==> src/rtl/simeck_round_ctrl.sv <==
// ---------------------------------------------------------------------------
// simeck_round_ctrl
//
// Round sequencer for a Simeck block-cipher datapath. For every requested
// block it pulses key_load once, then drives NROUNDS consecutive round
// enables together with the round index and the round-constant bit z.
//
// The round constant comes from a 5-bit LFSR s[4:0] with feedback s4^s1
// (primitive, period 31). Encryption walks the LFSR forward from the seed.
// Decryption first advances the LFSR NROUNDS-1 steps without running rounds
// (PRIME). It then walks backwards with the inverse step, so the decrypt
// constants are the encrypt constants in reverse order, for any NROUNDS.
//
// Parameter
//   NROUNDS       rounds per block, legal range 2..63
//
// Ports
//   clk           clock, all state changes on the rising edge
//   rst_n         asynchronous active-low reset
//   i_start       request one block operation (only looked at in IDLE)
//   i_mode        0 = encrypt, 1 = decrypt, captured together with i_start
//   i_abort       (SIMECK_CTRL_ABORT_EN builds only) cancel the running
//                 operation from PRIME, LOAD or RUN
//   o_busy        high in every state except IDLE
//   o_key_load    one-cycle pulse: datapath loads text and key
//   o_round_en    datapath executes one round this cycle
//   o_round_idx   index of the round executed while o_round_en is high
//   o_z_out       round-constant bit, valid while o_round_en is high
//   o_done        one-cycle pulse after the last round
//
// Configuration macro
//   SIMECK_CTRL_ABORT_EN   adds the i_abort input and the abort path
// ---------------------------------------------------------------------------
module simeck_round_ctrl #(
  parameter int NROUNDS = 32
) (
  input  logic       clk,
  input  logic       rst_n,
  input  logic       i_start,
  input  logic       i_mode,
`ifdef SIMECK_CTRL_ABORT_EN
  input  logic       i_abort,
`endif
  output logic       o_busy,
  output logic       o_key_load,
  output logic       o_round_en,
  output logic [5:0] o_round_idx,
  output logic       o_z_out,
  output logic       o_done
);

  localparam logic [4:0] SEED       = 5'b11111;
  localparam logic [5:0] LAST_PRIME = 6'(NROUNDS - 2);
  localparam logic [5:0] LAST_ROUND = 6'(NROUNDS - 1);

  typedef enum logic [2:0] {
    S_IDLE,
    S_PRIME,
    S_LOAD,
    S_RUN,
    S_DONE
  } state_t;

  state_t     r_state;
  logic [4:0] r_s;
  logic [5:0] r_cnt;
  logic       r_mode;
  logic       r_busy;
  logic       r_keyLoad;
  logic       r_roundEn;
  logic       r_done;
  logic [5:0] r_roundIdx;
  logic       r_z;

  logic [4:0] w_sFwd;
  logic [4:0] w_sRev;
  logic [4:0] w_sRun;
  logic       w_abort;
  logic       w_abortHit;

  // Forward and inverse LFSR steps. The inverse recovers the old s4 from
  // the new s0 (= old s4 ^ old s1) and the new s2 (= old s1). The
  // polynomial is primitive, so starting from the all-ones seed the
  // all-zero state can never appear in either direction.
  assign w_sFwd = {r_s[3:0], r_s[4] ^ r_s[1]};
  assign w_sRev = {r_s[0] ^ r_s[2], r_s[4:1]};
  assign w_sRun = r_mode ? w_sRev : w_sFwd;

`ifdef SIMECK_CTRL_ABORT_EN
  assign w_abort = i_abort;
`else
  assign w_abort = 1'b0;
`endif

  // Abort only matters while an operation is in flight. In IDLE, start
  // takes priority. In DONE, the operation has already completed.
  assign w_abortHit = w_abort &&
                      ((r_state == S_PRIME) || (r_state == S_LOAD) ||
                       (r_state == S_RUN));

  // Single sequencer. All outputs are registered and are set on the edge
  // that enters the cycle they describe. Index and z only load when the
  // next cycle is a round, so they hold their last value between
  // operations.
  always_ff @(posedge clk or negedge rst_n) begin
    if (!rst_n) begin
      r_state    <= S_IDLE;
      r_s        <= SEED;
      r_cnt      <= '0;
      r_mode     <= 1'b0;
      r_busy     <= 1'b0;
      r_keyLoad  <= 1'b0;
      r_roundEn  <= 1'b0;
      r_done     <= 1'b0;
      r_roundIdx <= '0;
      r_z        <= 1'b0;
    end else begin
      r_keyLoad <= 1'b0;
      r_roundEn <= 1'b0;
      r_done    <= 1'b0;

      if (w_abortHit) begin
        r_state <= S_IDLE;
        r_busy  <= 1'b0;
        r_s     <= SEED;
        r_cnt   <= '0;
      end else begin
        unique case (r_state)
          S_IDLE: begin
            if (i_start) begin
              r_mode <= i_mode;
              r_s    <= SEED;
              r_cnt  <= '0;
              r_busy <= 1'b1;
              if (i_mode) begin
                r_state <= S_PRIME;
              end else begin
                r_state   <= S_LOAD;
                r_keyLoad <= 1'b1;
              end
            end
          end

          // Advance the LFSR to the constant of the last round, so RUN can
          // walk it backwards. The counter is cleared for RUN on exit.
          S_PRIME: begin
            r_s <= w_sFwd;
            if (r_cnt == LAST_PRIME) begin
              r_cnt     <= '0;
              r_state   <= S_LOAD;
              r_keyLoad <= 1'b1;
            end else begin
              r_cnt <= r_cnt + 6'd1;
            end
          end

          // Key/text load cycle. s and the counter are left alone. This
          // edge prepares the first round's index and constant.
          S_LOAD: begin
            r_state    <= S_RUN;
            r_roundEn  <= 1'b1;
            r_roundIdx <= r_mode ? LAST_ROUND : 6'd0;
            r_z        <= r_s[4];
          end

          // r_cnt counts rounds already executed in this RUN. Each edge
          // steps s and, unless this was the last round, presents the next
          // round's index and constant.
          S_RUN: begin
            r_s <= w_sRun;
            if (r_cnt == LAST_ROUND) begin
              r_cnt   <= '0;
              r_state <= S_DONE;
              r_done  <= 1'b1;
            end else begin
              r_cnt      <= r_cnt + 6'd1;
              r_roundEn  <= 1'b1;
              r_roundIdx <= r_mode ? (LAST_PRIME - r_cnt) : (r_cnt + 6'd1);
              r_z        <= w_sRun[4];
            end
          end

          S_DONE: begin
            r_state <= S_IDLE;
            r_busy  <= 1'b0;
          end

          default: begin
            r_state <= S_IDLE;
            r_busy  <= 1'b0;
          end
        endcase
      end
    end
  end

  assign o_busy      = r_busy;
  assign o_key_load  = r_keyLoad;
  assign o_round_en  = r_roundEn;
  assign o_round_idx = r_roundIdx;
  assign o_z_out     = r_z;
  assign o_done      = r_done;

endmodule

==> config.mk <==
export PLATFORM = ihp-sg13g2
export DESIGN_NAME = simeck_round_ctrl
export DESIGN_NICKNAME = d
export VERILOG_FILES = /design/src/rtl/simeck_round_ctrl.sv
export SDC_FILE = /design/constraint.sdc
export NUM_CORES = 1
export LEC_CHECK = 0
export BUFFER_PORTS_ARGS = -buffer_cell sg13g2_buf_2
export CORE_UTILIZATION = 45
export CTS_CLUSTER_DIAMETER = 200
export DETAILED_ROUTE_END_ITERATION = 8
export HOLD_SLACK_MARGIN = 0.12
export PLACE_DENSITY = 0.64
export SETUP_SLACK_MARGIN = 0.5
export SLEW_MARGIN = 10
export SYNTH_ARGS = -nofsm -noshare
export SYNTH_HDL_FRONTEND = slang
export SYNTH_SLANG_ARGS = --single-unit
==> constraint.sdc <==
create_clock -name clk -period 2.82 [get_ports clk]
set_clock_uncertainty 0.2 [all_clocks]
set_input_delay 0.846 -clock clk [delete_from_list [all_inputs] [get_ports clk]]
set_output_delay 0.846 -clock clk [all_outputs]
set_load 0.02 [all_outputs]
Word-level counts from Yosys, hierarchy flattened
Cells that the tools add are included.
- bitwise logic cells: 3
- equal/unequal tests: 9
- reduce and logical (&&, ||, !) cells: 9
- mux-type cells: 28
- $add $sub $neg: 2
- operator list (cell ; count):
    $mux 6 ; 5
    $pmux 6 s3 ; 1
    $mux 5 ; 3
    $pmux 5 s3 ; 1
    $eq 6x5->1 const B ; 2
    $pmux 3 s4 ; 1
    $pmux 6 s2 ; 1
    $mux 3 ; 3
    $mux 1 ; 8
    $pmux 1 s2 ; 4
    $reduce_and 2->1 ; 4
    $add 6x1->6 const B ; 1
    $eq 3x2->1 const B ; 2
    $sub 5x6->6 const A ; 1
    $ne 2x1->1 const B ; 2
    $ne 2x2->1 const B ; 2
    $eq 3x1->1 const B ; 1
    $logic_not 3->1 ; 1
    $reduce_and 3->1 ; 1
    $reduce_bool 3->1 ; 1
    $reduce_or 3->1 ; 1
    $mux 2 ; 1
    $reduce_bool 2->1 ; 1
    $xor 1x1->1 ; 2
    $not 1->1 ; 1
- output and inout port bits: 11
- register bits: 26

Logic depth before layout (Yosys ltp)
Gate-level depths: netlist (run 1).
- depth in word-level cells: 4
- depth in mapped cells: 6
- depth with buffers taken out: 4

Worst setup path after synthesis (run 1)
OpenSTA, ideal clock, no wires.
- path kind: input -> register
- start point: input i_start
- end point: register r_cnt[5]
- setup time: 0.123 ns
- stages on the path: 5
- path slack: 1.152 ns
- data arrival time: 1.345 ns
- cell sequence: nor2b_1 -> o21ai_1 -> buf_1 -> o21ai_1 -> o21ai_1
- longest elaborated chain between the ends: 2
- RTL lines (what ; RTL line ; RTL):
    from (decl) ; 39 ; input logic i_start,
    $ne 2x2->1 (no source line) ; n/a ;
    $reduce_and 2->1 (no source line) ; n/a ;
    to (signal assigned) ; 153 ; r_cnt <= r_cnt + 6'd1;
    to (signal assigned) ; 176 ; r_cnt <= r_cnt + 6'd1;
    to (decl) ; 66 ; logic [5:0] r_cnt;
Every way passes these cells.
A chain may end at the register's enable or synchronous reset.

Final worst setup path (run 1)
Ends and elaborated chain as after synthesis.

==> key figures, run 1 <==
Pwr
  – NetSw: 0.000390 W
  – IR drop worst, VDD: 2990 µV
  – Pwr Density: 475 mW/mm²
  – Power share of the clock group: 0.109
  – Leakage: 171 nW
  – Combinational power share: 0.332
  – Seq pwr share: 0.559
  – Net Sw Frac: 0.288
  – Cell Int Power: 0.000964 W

Floorplanning
  – Die area: 0.0121 mm²
  – Tapcells: 0
  – Core region area: 0.00534 mm²
  – # rows: 19
  – Initial core utilization: 0.475
  – Ports: 15
  – Die height: 110 µm
  – Chip width: 110 µm

Final layout
  – Most frequent cells in the layout: dfrbpq_1 (26), buf_2 (14), a21oi_1 (12), inv_1 (11), nand2_1 (11)
  – Most common cell after layout, fill and taps aside: dfrbpq_1
  – NumNets Final: 183
  – Synth-to-layout area growth: 12.3%
  – Fraction of layout instances using a drive strength above 1: 0.123
  – Fill count: 301
  – # diodes: 0

Critical path
  – Critical Path Fanout Max: 7
  – CP startpoint kind: input port
  – Critical Path End Type: register
  – Critical Path RT: 2.70 ns
  – R2R setup slack: 1.07 ns
  – Critical Path AT: 1.95 ns
  – Kind of critical path: in -> reg

Global route
  – Layer with the highest usage: Metal2
  – Vias in the first global route: 1230
  – Gr ovfl total: 0
  – Pin count of the biggest net entering global routing: 9
  – GRT Overall Usage: 0.0543
  – Initial antenna violation count: 0
  – First-pass GRT wire length: 7.26 mm
  – Grt Metal4 use: 0
  – GR Util Metal2: 0.140
  – Metal3 layer usage reported by global route: 0.0840

Yosys
  – Synth top area share: 0.501
  – Count of different cell masters after synthesis: 29
  – Synth top area cells: dfrbpq_1 (50%), mux2_1 (5.7%), a21oi_1 (4.3%)
  – Synth Cell Area: 0.00254 mm²
  – Prevailing post-synth register cell: dfrbpq_1
  – Mean Syn Cell Area: 17.3 µm²
  – Synthesis Warnings: 1
  – Register area share after synthesis: 0.501
  – Mapped Cells: 147
  – Syn Nets: 151
  – Yosys reg bits: 26
  – Post-synth top area cell: dfrbpq_1

Place
  – Final RePlAce weighted congestion: 0.467
  – Place WS: 0.922 ns
  – Port Buf Inserts: 14
  – Hpwl dp: 3.13 mm

Timing
  – Fin crit share: 0.735
  – Hold Vio Cnt, Final: 0
  – Final setup viols: 0
  – RSZ-0062 raised after global routing: no
  – Min cycle time layout: 2.07 ns
  – Setup TNS: 0 ns
  – Normalized max-slew margin: 0.825
  – Max Clk Rate: 482 MHz
  – Fin Hold WS: 0.120 ns
  – Setup ws final: 0.747 ns
  – Max-fanout violation count: 0
  – Slew @ Worst Pin: 0.438 ns
  – Max-slew violations: 0

Route
  – 1st-pass router iterations: 4
  – Final WL: 4.37 mm
  – Via density: 6.64
  – Vias: 1189
  – DR WL/cell: 24.4 µm
  – DRC Markers: 0
  – 1st-iter DRT viols: 121
  – Post-route ant nets: 0

Clock network
  – Later-pin clock latency in the skew report: 0.20 ns
  – CTS tree: built
  – CTS root buffer: buf_4
  – CTS buffer count: 5
  – Clock buffer depth: 2
  – Clock Pin Slew Worst Setup and Hold Paths: 0.05 ns
  – Clock H-tree levels: 2
  – CTS sink count: 26
  – Post-CTS Setup Repair Bufs: 0

Hold path
  – Worst Hold Class: reg -> reg

Job
  – Max Cap Viol: 0

Outcome
  – Outcome: complete, no violations
==> sequential cells by signal, summed over array words and instances (netlist names) <==
register / flops
r_s: 5
r_state: 3
o_done: 1
o_key_load: 1
r_mode: 1
o_round_idx: 6
o_round_en: 1
o_z_out: 1
o_busy: 1
r_cnt: 6
==> logic make-up (layout without fill, tap and decap cells) <==
kind of cell              count (synthesis)  in the layout  synth area share
and+or+nand+nor                          61             61             0.226
AOI/OAI and AO/OA                        30             30             0.122
DFF                                      26             26             0.501
buffers and inverters                    15             47            0.0529
muxes                                     8              8            0.0571
xor gates and xnor gates                  7              7            0.0400
==> repair_timing <==
action / 4_1_cts / 5_1_grt
gates resized for setup: 0 / 0
endpoints found under the hold margin: 6 / 0
hold buffers: 7 / 0
==> cell type report <==
type                    count  area, µm²  area share
flip-flops and latches     26       1270       0.447
clock buffers               5       72.6      0.0254
multi-input cells         106       1130       0.397
repair buffers             31        314       0.110
inverters                   9       49.0      0.0172
clock inverters             2       10.9     0.00382
==> per-layer routing <==
metal   wire length [µm]  share of wire
Metal2              2300           0.53
Metal4                55          0.013
Metal5                22         0.0050
Metal3              1990           0.46
==> worst max-delay path, stage by stage <==
cell	delay, ns
buf_2	0.07
nor2b_1	0.09
o21ai_1	0.22
buf_1	0.20
o21ai_1	0.10
o21ai_1	0.05
dlygate4sd3_1	0.39
==> power by group through the flow <==
stage                     registers [W]  clock network [W]  logic (W)
final                          0.000757           0.000147   0.000450
after global routing           0.000769           0.000165   0.000506
after CTS                      0.000755           0.000152   0.000450
after detailed placement       0.000765                  0   0.000416
after global placement         0.000760                  0   0.000408
after floorplan                0.000770                  0   0.000301
==> per-stage QoR <==
step,instance area [µm²],util,std cells,power [W]
3_3_place_gp,2650,0.497,165,0.00117
3_5_place_dp,2650,0.497,165,0.00118
2_1_floorplan,2540,-,147,0.00107
4_1_cts,2850,0.534,179,0.00136
6_report,2850,0.534,179,0.00135
5_1_grt,2850,0.534,179,0.00144
==> synthesized netlist by cell type, types with 4 or more instances <==
library cell,number
mux2_1,8
nor3_1,5
nand3_1,6
inv_1,9
nand2b_1,5
a221oi_1,4
a22oi_1,7
a21oi_1,12
and2_1,5
dfrbpq_1,26
o21ai_1,6
nand2_1,11
xnor2_1,6
nor2_1,10
nand4_1,5
==> final timing paths <==
check | startpoint | endpoint | depth (start not counted)
min in group asynchronous | rst_n | o_busy | 1
min | o_round_idx[1] | o_round_idx[1] | 1
max reg2reg | r_state[1] | r_cnt[5] | 7
min reg2reg | o_round_idx[1] | o_round_idx[1] | 1
max in group asynchronous | rst_n | o_round_idx[1] | 3
max | i_start | r_cnt[5] | 7
Power figures use the tool's default switching activity.
==> run 2: changes to the inputs <==
--- a/config.mk
+++ b/config.mk
@@ -10,7 +10,7 @@
 export CTS_CLUSTER_DIAMETER = 200
 export DETAILED_ROUTE_END_ITERATION = 8
 export HOLD_SLACK_MARGIN = 0.12
-export PLACE_DENSITY = 0.64
+export PLACE_DENSITY = 0.66
 export SETUP_SLACK_MARGIN = 0.5
 export SLEW_MARGIN = 10
 export SYNTH_ARGS = -nofsm -noshare
==> constraint.sdc (replaced) <==
create_clock -name clk -period 1.9 [get_ports clk]
set_clock_uncertainty 0.2 [all_clocks]
set_input_delay 0.57 -clock clk [delete_from_list [all_inputs] [get_ports clk]]
set_output_delay 0.57 -clock clk [all_outputs]
set_load 0.02 [all_outputs]
==> key figures, run 2 (same netlist as run 1, synthesis figures left out) <==
Critical path
  – Crit path cell chain: buf_2 > nor2b_2 > o21ai_1 > buf_2 > buf_1 > o21ai_1 > o21ai_1
  – Critical Path AT: 1.22 ns (-0.73 ns)
  – Worst Path Buf+Inv: 3 (unchanged)
  – Critical Path Max Stage Delay: 0.12 ns (-0.27 ns)
  – CP startpoint kind: input port
  – Kind of critical path: in -> reg
  – Top cell by count, worst path: o21ai_1
  – Critical Path Fanout Max: 6 (-1)
  – Critical Path End Type: register
  – Critical Path RT: 1.77 ns (-0.93 ns)
  – R2R setup slack: 0.58 ns (-0.49 ns)
  – Critical path's top delay family: compound AO/OA/AOI/OAI gates
  – CP max stage cell: nor2b_2

Route
  – DR WL/cell: 23.8 µm (-2.7%)
  – Final WL: 4.44 mm (+1.6%)
  – 1st-iter DRT viols: 98 (-19%)
  – 1st-pass router iterations: 4 (unchanged)
  – DRC Markers: 0 (unchanged)
  – Via density: 6.30 (-5.1%)
  – Vias: 1179 (-0.84%)
  – Post-route ant nets: 0 (unchanged)

Global route
  – GR Util Metal2: 0.137 (-0.00318)
  – First-pass GRT wire length: 7.14 mm (-1.7%)
  – Gr ovfl total: 0 (unchanged)
  – Metal3 layer usage reported by global route: 0.0814 (-0.00266)
  – Pin count of the biggest net entering global routing: 9 (unchanged)
  – Layer with the highest usage: Metal2
  – Initial antenna violation count: 0 (unchanged)
  – GRT Overall Usage: 0.0528 (-0.00145)
  – Vias in the first global route: 1208 (-1.8%)
  – Grt Metal4 use: 0 (unchanged)

Pwr
  – Combinational power share: 0.330 (-0.002)
  – Pwr Density: 692 mW/mm² (+46%)
  – Power share of the clock group: 0.105 (-0.004)
  – Cell Int Power: 0.00144 W (+49%)
  – Tot Pwr: 0.00202 W (+49%)
  – NetSw: 0.000578 W (+48%)
  – IR drop worst, VDD: 6530 µV (+120%)
  – Leakage: 162 nW (-5.2%)
  – Seq pwr share: 0.565 (+0.006)
  – Net Sw Frac: 0.287 (-0.00152)

Clock network
  – Later-pin clock latency in the skew report: 0.19 ns (about the same)
  – CTS root buffer: buf_4
  – Clock H-tree levels: 2 (unchanged)
  – Clock buffer depth: 2 (unchanged)
  – CTS sink count: 26 (unchanged)
  – Clock Pin Slew Worst Setup and Hold Paths: 0.04 ns (about the same)
  – CTS tree: built
  – CTS buffer count: 5 (unchanged)

Timing
  – Max-fanout violation count: 0 (unchanged)
  – Normalized max-slew margin: 0.914 (+0.0886)
  – Slew @ Worst Pin: 0.216 ns (-0.222 ns)
  – Final setup viols: 0 (unchanged)
  – RSZ-0062 raised after global routing: no
  – Max Clk Rate: 739 MHz
  – Fin crit share: 0.712
  – Setup TNS: 0 ns (unchanged)
  – Min cycle time layout: 1.35 ns
  – Max-slew violations: 0 (unchanged)
  – Hold Vio Cnt, Final: 0 (unchanged)

Floorplanning
  – Die height: 110 µm (unchanged)
  – Tapcells: 0 (unchanged)
  – Ports: 15 (unchanged)
  – Chip width: 110 µm (unchanged)
  – Core region area: 0.00534 mm² (unchanged)
  – # rows: 19 (unchanged)
  – Die area: 0.0121 mm² (unchanged)
  – Initial core utilization: 0.475 (unchanged)

Final layout
  – Post-route cell area: 0.00291 mm² (+2.1%)
  – NumNets Final: 191 (+4.4%)
  – Final design utilization: 0.545 (+0.0112)
  – Most frequent cells in the layout: dfrbpq_1 (26), buf_1 (19), buf_2 (16), a21oi_1 (12), inv_1 (11)
  – Fin cells: 187 (+4.5%)
  – # diodes: 0 (unchanged)
  – Synth-to-layout area growth: 14.6%
  – Fraction of layout instances using a drive strength above 1: 0.160 (+0.0375)
  – Fill count: 317 (+5.3%)
  – Most common cell after layout, fill and taps aside: dfrbpq_1

Place
  – Hpwl dp: 3.26 mm (+4.1%)
  – Placed Cells: 168 (+1.8%)
  – Port Buf Inserts: 14 (unchanged)
  – Final RePlAce weighted congestion: 0.467 (-0.15%)
  – Dpl cell area: 0.00268 mm² (+0.82%)

Outcome
  – Outcome: complete, no violations

Job
  – Max Cap Viol: 0 (unchanged)

Hold path
  – Worst Hold Class: reg -> reg
==> run 2: cell type report <==
class / count / area (µm²) / share of cell area
multi-input cells: 106 / 1160 / 0.398
inverters: 9 / 49.0 / 0.0168
flip-flops and latches: 26 / 1270 / 0.437
clock buffers: 5 / 72.6 / 0.0249
clock inverters: 2 / 10.9 / 0.00374
repair buffers: 39 / 348 / 0.120
==> run 2: power groups by stage <==
stage	Sequential (W)	Combinational, W	Clock (W)
after floorplan	0.00114	0.000447	0
after global placement	0.00114	0.000594	0
after detailed placement	0.00115	0.000602	0
after CTS	0.00114	0.000647	0.000219
after global routing	0.00116	0.000733	0.000236
final	0.00114	0.000665	0.000212
==> run 2: repair_timing <==
item	4_1_cts	5_1_grt
pin swaps	1	0
setup buffers	5	3
setup endpoints to repair	5	11
endpoints found under the hold margin	4	0
hold buffers	4	0
resized for setup	0	7
==> run 2: per-layer routing <==
metal | part of all wire | routed length, µm
Metal5 | 0.0063 | 28
Metal4 | 0.019 | 83
Metal2 | 0.53 | 2360
Metal3 | 0.44 | 1980
==> run 2: path summary, 6_finish.rpt <==
check / startpoint / to / cells past startpoint
hold / removal: o_round_idx[1] / o_round_idx[1] / 1
setup / recovery: i_start / r_cnt[5] / 7
max in group asynchronous: rst_n / r_cnt[2] / 2
min in group asynchronous: rst_n / r_cnt[1] / 1
hold reg to reg: o_round_idx[1] / o_round_idx[1] / 1
setup reg to reg: r_state[2] / o_round_idx[1] / 5
==> run 2: metrics by stage <==
step,hold slack [ns],setup slack [ns]
after floorplan,0.0810,0.508
after global placement,0.0754,0.254
after detailed placement,0.0763,0.207
after CTS,0.122,0.513
after global routing,0.128,0.520
final,0.118,0.547
